$ cat src/rtl/alu_ctrl_seq_if.sv
// EX-stage ALU control bus: decode request from ID/EX and registered operation/status back.
interface alu_ctrl_seq_if #(
  parameter int FUNCT_W = 4,
  parameter int OP_W    = 4
);
  logic               valid_in;
  logic [1:0]         aluOp;
  logic [FUNCT_W-1:0] funct;
  logic               flush;
  logic [OP_W-1:0]    operation;
  logic               op_valid;
  logic               stall;
  logic               done;
  logic               illegal;

  modport master (
    output valid_in, aluOp, funct, flush,
    input  operation, op_valid, stall, done, illegal
  );

  modport slave (
    input  valid_in, aluOp, funct, flush,
    output operation, op_valid, stall, done, illegal
  );
endinterface

$ cat src/rtl/alu_ctrl_seq.sv
// Registered EX-stage ALU control with multi-cycle mul/div sequencing and stall generation.
// Optional macro ALU_CTRL_EXT_FUNCT_EN adds single-cycle slt/sll decodes for aluOp=01.
module alu_ctrl_seq #(
  parameter int FUNCT_W = 4,
  parameter int OP_W    = 4,
  parameter int MUL_LAT = 3,
  parameter int DIV_LAT = 8,
  parameter int CNT_W   = 4
) (
  input  logic         clk,
  input  logic         rst_n,
  alu_ctrl_seq_if.slave bus
);

  typedef enum logic [1:0] {IDLE, MULT, DIV} state_t;

  typedef struct packed {
    logic [3:0] op;
    logic       legal;
    logic       mul;
    logic       div;
  } dec_t;

  localparam logic [CNT_W-1:0] MUL_CNT = CNT_W'(MUL_LAT - 1);
  localparam logic [CNT_W-1:0] DIV_CNT = CNT_W'(DIV_LAT - 1);

  state_t            state_q, state_d;
  logic [CNT_W-1:0]  cnt_q, cnt_d;
  logic [OP_W-1:0]   op_q, op_d;
  logic              ov_q, ov_d;
  logic              stall_q, stall_d;
  logic              done_q, done_d;
  logic              ill_q, ill_d;
  dec_t              dec;
  logic              funct_hi;

  // Undecoded upper funct bits must be zero for a legal R-type op.
  assign funct_hi = (bus.funct >> 4) != '0;

  always_comb begin
    dec = '{op: 4'b0000, legal: 1'b1, mul: 1'b0, div: 1'b0};
    case (bus.aluOp)
      2'b00: dec.op = 4'b0100;
      2'b11: dec.op = 4'b0111;
      2'b10: dec.op = 4'b1000;
      default: begin
        if (funct_hi) begin
          dec.legal = 1'b0;
        end else begin
          case (bus.funct[3:0])
            4'b0000: dec.op = 4'b0000;
            4'b0001: dec.op = 4'b0001;
            4'b0100: begin dec.op = 4'b0010; dec.mul = 1'b1; end
            4'b0101: begin dec.op = 4'b0011; dec.div = 1'b1; end
            4'b0111: dec.op = 4'b0100;
            4'b1000: dec.op = 4'b0101;
`ifdef ALU_CTRL_EXT_FUNCT_EN
            4'b0010: dec.op = 4'b1001;
            4'b0011: dec.op = 4'b1010;
`endif
            default: dec.legal = 1'b0;
          endcase
        end
      end
    endcase
  end

  // Next-state and next-output logic; all outputs leave the block registered.
  always_comb begin
    state_d = state_q;
    cnt_d   = cnt_q;
    op_d    = op_q;
    ov_d    = ov_q;
    stall_d = stall_q;
    done_d  = 1'b0;
    ill_d   = 1'b0;
    if (bus.flush) begin
      state_d = IDLE;
      cnt_d   = '0;
      ov_d    = 1'b0;
      stall_d = 1'b0;
    end else begin
      case (state_q)
        IDLE: begin
          stall_d = 1'b0;
          ov_d    = 1'b0;
          if (bus.valid_in) begin
            if (dec.legal) begin
              op_d = OP_W'(dec.op);
              ov_d = 1'b1;
              if (dec.mul) begin
                if (MUL_LAT > 1) begin
                  state_d = MULT;
                  cnt_d   = MUL_CNT;
                  stall_d = 1'b1;
                end else begin
                  done_d = 1'b1;
                end
              end else if (dec.div) begin
                if (DIV_LAT > 1) begin
                  state_d = DIV;
                  cnt_d   = DIV_CNT;
                  stall_d = 1'b1;
                end else begin
                  done_d = 1'b1;
                end
              end
            end else begin
              op_d  = '0;
              ill_d = 1'b1;
            end
          end
        end
        // Upstream is held by stall, so request inputs are ignored here.
        MULT, DIV: begin
          if (cnt_q == CNT_W'(1)) begin
            state_d = IDLE;
            cnt_d   = '0;
            stall_d = 1'b0;
            done_d  = 1'b1;
          end else begin
            cnt_d = cnt_q - 1'b1;
          end
        end
        default: begin
          state_d = IDLE;
          cnt_d   = '0;
          ov_d    = 1'b0;
          stall_d = 1'b0;
        end
      endcase
    end
  end

  always_ff @(posedge clk or negedge rst_n) begin
    if (!rst_n) begin
      state_q <= IDLE;
      cnt_q   <= '0;
      op_q    <= '0;
      ov_q    <= 1'b0;
      stall_q <= 1'b0;
      done_q  <= 1'b0;
      ill_q   <= 1'b0;
    end else begin
      state_q <= state_d;
      cnt_q   <= cnt_d;
      op_q    <= op_d;
      ov_q    <= ov_d;
      stall_q <= stall_d;
      done_q  <= done_d;
      ill_q   <= ill_d;
    end
  end

  assign bus.operation = op_q;
  assign bus.op_valid  = ov_q;
  assign bus.stall     = stall_q;
  assign bus.done      = done_q;
  assign bus.illegal   = ill_q;

endmodule
$ cat src/flat_wrapper.sv
// flat-port wrapper written by rule: the top's interface ports become plain ports
module alu_ctrl_seq_flat 
#(
  parameter int FUNCT_W = 4,
  parameter int OP_W    = 4,
  parameter int MUL_LAT = 3,
  parameter int DIV_LAT = 8,
  parameter int CNT_W   = 4
)
  (clk, rst_n, bus_valid_in, bus_aluOp, bus_funct, bus_flush, bus_operation, bus_op_valid, bus_stall, bus_done, bus_illegal);
  alu_ctrl_seq_if #(.FUNCT_W(FUNCT_W), .OP_W(OP_W)) bus_i ();
  input  logic clk;
  input  logic rst_n;
  input wire logic [$bits(bus_i.valid_in)-1:0] bus_valid_in;
  input wire logic [$bits(bus_i.aluOp)-1:0] bus_aluOp;
  input wire logic [$bits(bus_i.funct)-1:0] bus_funct;
  input wire logic [$bits(bus_i.flush)-1:0] bus_flush;
  output wire logic [$bits(bus_i.operation)-1:0] bus_operation;
  output wire logic [$bits(bus_i.op_valid)-1:0] bus_op_valid;
  output wire logic [$bits(bus_i.stall)-1:0] bus_stall;
  output wire logic [$bits(bus_i.done)-1:0] bus_done;
  output wire logic [$bits(bus_i.illegal)-1:0] bus_illegal;
  assign bus_i.valid_in = bus_valid_in;
  assign bus_i.aluOp = bus_aluOp;
  assign bus_i.funct = bus_funct;
  assign bus_i.flush = bus_flush;
  assign bus_operation = bus_i.operation;
  assign bus_op_valid = bus_i.op_valid;
  assign bus_stall = bus_i.stall;
  assign bus_done = bus_i.done;
  assign bus_illegal = bus_i.illegal;
  alu_ctrl_seq #(.FUNCT_W(FUNCT_W), .OP_W(OP_W), .MUL_LAT(MUL_LAT), .DIV_LAT(DIV_LAT), .CNT_W(CNT_W)) u_core (.clk(clk), .rst_n(rst_n), .bus(bus_i));
endmodule
$ cat config.mk
export PLATFORM = ihp-sg13g2
export DESIGN_NAME = alu_ctrl_seq_flat
export DESIGN_NICKNAME = d
export VERILOG_FILES = /design/src/rtl/alu_ctrl_seq_if.sv /design/src/rtl/alu_ctrl_seq.sv /design/src/flat_wrapper.sv
export SDC_FILE = /design/constraint.sdc
export NUM_CORES = 1
export LEC_CHECK = 0
export BUFFER_PORTS_ARGS = -buffer_cell sg13g2_buf_2
export CORE_AREA = 18 18 81 84
export DETAILED_ROUTE_END_ITERATION = 12
export DIE_AREA = 0 0 99 102
export SLEW_MARGIN = 20
export SYNTH_ARGS = -nofsm -noshare
export SYNTH_HDL_FRONTEND = slang
export SYNTH_SLANG_ARGS = --single-unit
$ cat constraint.sdc
create_clock -name clk -period 0.9 [get_ports clk]
set_input_delay 0.18 -clock clk [delete_from_list [all_inputs] [get_ports clk]]
set_output_delay 0.18 -clock clk [all_outputs]
set_load 0.02 [all_outputs]
==> results.ini, run 1 <==
[route]
wl_mm = 2.43
avgViaCountPerCell = 5.84
drt_iter0_drc = 29
drc = 0
dr.pass1.iters = 4
num_vias = 677
wl_per_cell_um = 20.9
ant_nets = 0

[sta]
slew-limit-headroom_pct = 91.8
fmaxAchievable_ghz = 1.17
post-route-min-period_ps = 855
tns_ps = 0
skew_ps = 6.41
worstMarginPinSlew_ps = 206
setup_viol_count_final = 0
holdWs_ps = 206
post-route-period-util_pct = 95.0
drv_slew = 0
hold_violations = 0
drv_fanout = 0

[cts]
cts_root_buf = buf_2
cts_tree = built
htree_levels = 1
cts_buffers = 3
max-clock-path-buffers = 2
cts.sinks = 14
clkLatencyLatePin_ps = 180
path_clk_slew_ps = 80

[critical_path]
criticalPathCategory = flop to flop
reg2reg_from = u_core.state_q[1]$_DFFE_PN0P_
cpPeakStageDelay_ps = 230
reg2reg_to = u_core.cnt_q[1]$_DFFE_PN0P_
r2r_slack_ps = 40
end_kind = flop
cp.arrival_ps = 910
critPathRequiredTime_ps = 960
critPathMaxFanout = 4
path_cells = nor3_2 -> buf_1 -> mux2_1 -> a21oi_1
slowest_stage = dfrbpq_1
startpoint_type = flop
reg2regPathDepth = 4

[synth]
yosys_warnings = 1
synth_top_area_cell = dfrbpq_1
yosys-top-cells-count = 14 x dfrbpq_1, 11 x nand2_1, 8 x nand3_1
avgSynthCellArea_um2 = 16.7
ys_ff_latch = 14
syn-num-nets = 89
synth_top_area_share_pct = 52.0
ys_seq_area_share_pct = 52.0
syn_inst = 79
ys_types = 22
synth_area_um2 = 1320
synth.most_common_cell = dfrbpq_1
synthTopCellsByArea = dfrbpq_1 52%, nand2_1 6.1%, nand3_1 5.5%
yosys_most_used_dff = dfrbpq_1

[final_layout]
utilization_pct = 40.9
num_antenna_cells = 0
syn_to_final_growth_pct = 24.3
seqCellArea_um2 = 686
n_fill_cell = 257
multi_input_comb_area_um2 = 624
nets = 128
layout-drive-gt1-share_pct = 23.3

[floorplan]
die_y_um = 102
dieArea_um2 = 10100
io-pin-count = 18
initial_utilization_pct = 32.9
taps = 0
row_count = 17
die_w_um = 99
coreArea_um2 = 4010

[global_route]
grt_use_metal2_pct = 9.36
grt_pass1_vias = 690
metal3_usage_pct = 5.17
grt_pass1_wl_mm = 3.89
grt.busiest_layer = Metal2
grt.total_usage_pct = 3.53
use_metal4_pct = 0
grt-ovfl-total = 0
antenna_found_initial = 0
grt_max_degree = 9

[min_path]
hp-start = bus_valid_in
hp-class = primary input to flop
whs_endpoint = u_core.bus.operation[0]$_DFFE_PN0P_
whs_path_depth = 3

[outcome]
status = completed

[placed_design]
gp_congestion = 0.490
io_buffers = 17
hpwl_mm = 2.02

[power]
powerDensity_nw_per_um2 = 742
vdd_drop_max_mv = 4.35
p_leak_uw = 0.154

[run]
drv_cap = 0

## repair_timing
action / 4_1_cts / 5_1_grt
hold buffers: 0 / 0
setup buffers: 0 / 2
endpoints found under the setup margin: 0 / 10
resized for setup: 0 / 2
## per-layer routing
| metal | part of all wire (%) | vias up | wire length [um] |
|---|---|---|---|
| Metal1 | - | 371 | - |
| Metal2 | 59 | 302 | 1430 |
| Metal3 | 40 | 4 | 977 |
| Metal4 | 1.0 | 0 | 25 |
| Metal5 | 0 | - | 0 |
## report_power, final
part / total, uW / switching (uW) / internal (uW)
sequential: 881 / 11.4 / 870
clock: 192 / 124 / 67.4
combinational: 145 / 78.4 / 66.1
## cell type report
type                            instances  share of cell area, %
Timing Repair Buffer                   34                   17.5
Inverter                                3                  0.996
Sequential cell                        14                   41.8
Clock buffer                            3                   1.66
Multi-Input combinational cell         62                   38.1
## how the worst max path moves through the flow
stage	from	slack [ps]	depth (start not counted)	end
2_1_floorplan	u_core.state_q[0]$_DFFE_PN0P_	10	4	u_core.bus.operation[2]$_DFFE_PN0P_
3_3_place_gp	bus_aluOp[0]	-2	5	u_core.cnt_q[1]$_DFFE_PN0P_
3_5_place_dp	bus_aluOp[0]	-30	5	u_core.cnt_q[1]$_DFFE_PN0P_
4_1_cts	u_core.state_q[0]$_DFFE_PN0P_	30	4	u_core.cnt_q[1]$_DFFE_PN0P_
5_1_grt	u_core.state_q[1]$_DFFE_PN0P_	-5	4	u_core.bus.op_valid$_DFFE_PN0P_
6_report	u_core.state_q[1]$_DFFE_PN0P_	40	4	u_core.cnt_q[1]$_DFFE_PN0P_
## sequential cells by signal (all words and copies together) (netlist names)
signal and count:
u_core.cnt_q 4, u_core.bus.stall 1, u_core.bus.done 1, u_core.bus.illegal 1, u_core.bus.operation 4, u_core.state_q 2
u_core.bus.op_valid 1
## critical path, delay by kind of cell, from the launching register on
family          cells  cell delay [ps]
flops               1              230
simple gates        1              160
mux                 1              160
buf+inv             1              120
compound gates      1               70
## kinds of logic after synthesis
kind of cell	share of synthesized area, %
muxes	4.13
buffers and inverters	1.24
DFF	52.0
xor gates and xnor gates	1.10
and+or+nand+nor	31.6
AOI/OAI and AO/OA	9.90
## placed cells by master (no fill, tap or decap), types with 3 or more instances in the layout
cell type and count:
a21oi_1 4, buf_1 15, buf_2 21, dfrbpq_1 14, inv_1 3, mux2_1 3, nand2_1 11, nand3_1 8
nor2_1 3, nor2b_1 6, nor3_1 5, nor3_2 3, o21ai_1 5
## metrics by stage
stage / total power, uW / area, um^2 / instances / worst slack [ps]
global placement: 1040 / 1590 / 111 / -2.23
global route: 1260 / 1640 / 116 / -4.85
detailed placement: 1040 / 1590 / 111 / -31.7
CTS: 1220 / 1620 / 114 / 27.8
finish: 1220 / 1640 / 116 / 44.7
floorplan: 968 / 1320 / 79 / 14.7
Power figures use the tool's default switching activity.
==> inputs of run 2 (changes only) <==
--- a/config.mk
+++ b/config.mk
@@ -6,9 +6,9 @@
 export NUM_CORES = 1
 export LEC_CHECK = 0
 export BUFFER_PORTS_ARGS = -buffer_cell sg13g2_buf_2
-export CORE_AREA = 18 18 81 84
+export CORE_AREA = 20 20 83 86
 export DETAILED_ROUTE_END_ITERATION = 12
-export DIE_AREA = 0 0 99 102
+export DIE_AREA = 0 0 103 106
 export SLEW_MARGIN = 20
 export SYNTH_ARGS = -nofsm -noshare
 export SYNTH_HDL_FRONTEND = slang
==> constraint.sdc (replaced) <==
create_clock -name clk -period 0.9 [get_ports clk]
set_input_delay 0.18 -clock clk [delete_from_list [all_inputs] [get_ports clk]]
set_output_delay 0.18 -clock clk [all_outputs]
set_load 0.01 [all_outputs]
==> run 2 against run 1 <==
Routed wire length grew 1.2%. Utilization grew 1.9 points. Via count shrank 2.2%. Non-clock buffer count shrank 3. Total power down 1.4%. Largest power group unchanged. Hold slack gained 10 ps. Setup slack improved by 2.4 ps.
==> results.ini, run 2 (synthesis results as in run 1) <==
[floorplan]
io-pin-count = 18
dieArea_um2 = 10900
taps = 0
initial_utilization_pct = 35.0
coreArea_um2 = 3770
die_y_um = 106
die_w_um = 103
row_count = 16

[critical_path]
end_kind = flop
r2r_slack_ps = 50
critPathRequiredTime_ps = 950
reg2reg_to = u_core.cnt_q[1]$_DFFE_PN0P_
startpoint_type = flop
reg2reg_from = u_core.state_q[1]$_DFFE_PN0P_
criticalPathCategory = flop to flop
cpPeakStageDelay_ps = 220
cp.arrival_ps = 910
reg2regPathDepth = 4
slowest_stage = dfrbpq_1
path_cells = nor3_2 -> buf_1 -> mux2_1 -> a21oi_1
critPathMaxFanout = 4

[sta]
post-route-period-util_pct = 94.8
slew-limit-headroom_pct = 92.5
hold_violations = 0
fin_ws_ps = 47.1
drv_slew = 0
fmaxAchievable_ghz = 1.17
skew_ps = 6.57
worstMarginPinSlew_ps = 188
drv_fanout = 0
post-route-min-period_ps = 853
setup_viol_count_final = 0
tns_ps = 0

[run]
drv_cap = 0

[final_layout]
syn_to_final_growth_pct = 22.4
fin_area_um2 = 1610
final_cells = 113
final_common_cell = buf_2
nets = 125
seqCellArea_um2 = 688
num_antenna_cells = 0
multi_input_comb_area_um2 = 617
final_cell_mix = 22 x buf_2, 13 x dfrbpq_1, 11 x nand2_1, 11 x buf_1, 8 x nand3_1
layout-drive-gt1-share_pct = 24.8
n_fill_cell = 245

[route]
drt_iter0_drc = 51
wl_mm = 2.46
wl_per_cell_um = 21.8
num_vias = 662
ant_nets = 0
drc = 0
avgViaCountPerCell = 5.86
dr.pass1.iters = 2

[cts]
path_clk_slew_ps = 80
max-clock-path-buffers = 2
htree_levels = 1
cts_root_buf = buf_2
clkLatencyLatePin_ps = 170
cts_hold_buf = 0
cts.sinks = 14
cts_tree = built
cts_buffers = 3

[min_path]
whs_endpoint = u_core.bus.operation[0]$_DFFE_PN0P_
hp-class = primary input to flop
whs_path_depth = 3
hp-start = bus_valid_in

[outcome]
status = completed

[global_route]
grt_pass1_vias = 696
grt-ovfl-total = 0
antenna_found_initial = 0
grt_pass1_wl_mm = 4.13
grt_max_degree = 9
grt.total_usage_pct = 3.44

[power]
p_leak_uw = 0.139
vdd_drop_max_mv = 5.00
powerDensity_nw_per_um2 = 743

[placed_design]
place_ws_ps = 9.72
gp_congestion = 0.514
place_inst = 107
hpwl_mm = 1.97
place_area_um2 = 1560
io_buffers = 17

## run 2: cell count changes in the layout (fill, tap and decap cells not counted)
cell and change:
dfrbpq_1 -1, buf_2 +1, nor3_1 +1, nor3_2 -1, dfrbpq_2 +1, buf_1 -4
## run 2: stage by stage
stage          power [uW]  hold slack (ps)  utilization (%)
2_1_floorplan         959              238                -
3_3_place_gp         1030              275             41.4
3_5_place_dp         1030              276             41.4
4_1_cts              1210              211             42.1
5_1_grt              1240              220             42.8
6_report             1200              216             42.8
## run 2: per-layer routing
metal   GRT usage, %  vias to the layer above  routed length (um)
Metal5             0                        -                   0
Metal4             0                        0                  31
Metal3          4.44                        4                1020
Metal2          10.2                      298                1410
Metal1             -                      360                   -
## run 2: worst max-delay path by stage
stage	from	endpoint	slack [ps]	cells past startpoint
floorplan	u_core.state_q[0]$_DFFE_PN0P_	u_core.bus.operation[2]$_DFFE_PN0P_	20	4
global placement	bus_aluOp[0]	u_core.cnt_q[1]$_DFFE_PN0P_	20	5
detailed placement	bus_aluOp[0]	u_core.cnt_q[0]$_DFFE_PN0P_	10	6
CTS	u_core.state_q[0]$_DFFE_PN0P_	u_core.cnt_q[2]$_DFFE_PN0P_	20	4
global route	u_core.state_q[1]$_DFFE_PN0P_	u_core.cnt_q[1]$_DFFE_PN0P_	-6	4
finish	u_core.state_q[1]$_DFFE_PN0P_	u_core.cnt_q[1]$_DFFE_PN0P_	50	4
## run 2: worst max-delay path, delay by kind of cell (launching register included)
| family | cells | cell delay (ps) |
|---|---|---|
| AO/OA/AOI/OAI | 1 | 70 |
| flip-flops | 1 | 220 |
| buffers and inverters | 1 | 120 |
| AND/OR/NAND/NOR | 1 | 160 |
| multiplexers | 1 | 160 |
## run 2: report_power, final
| part | internal (uW) | switching (uW) |
|---|---|---|
| clock network | 67.1 | 117 |
| logic | 64.4 | 68.4 |
| registers | 871 | 11.5 |
## run 2: layout make-up
class / instances / share of cell area (%)
Sequential cell: 14 / 42.6
Multi-Input combinational cell: 62 / 38.2
Timing Repair Buffer: 31 / 16.5
Clock buffer: 3 / 1.69
Inverter: 3 / 1.01
## run 2: repair_timing
item                       CTS  global route
setup endpoints to repair    0             6
gates resized for setup      0             2
setup buffers                0             3
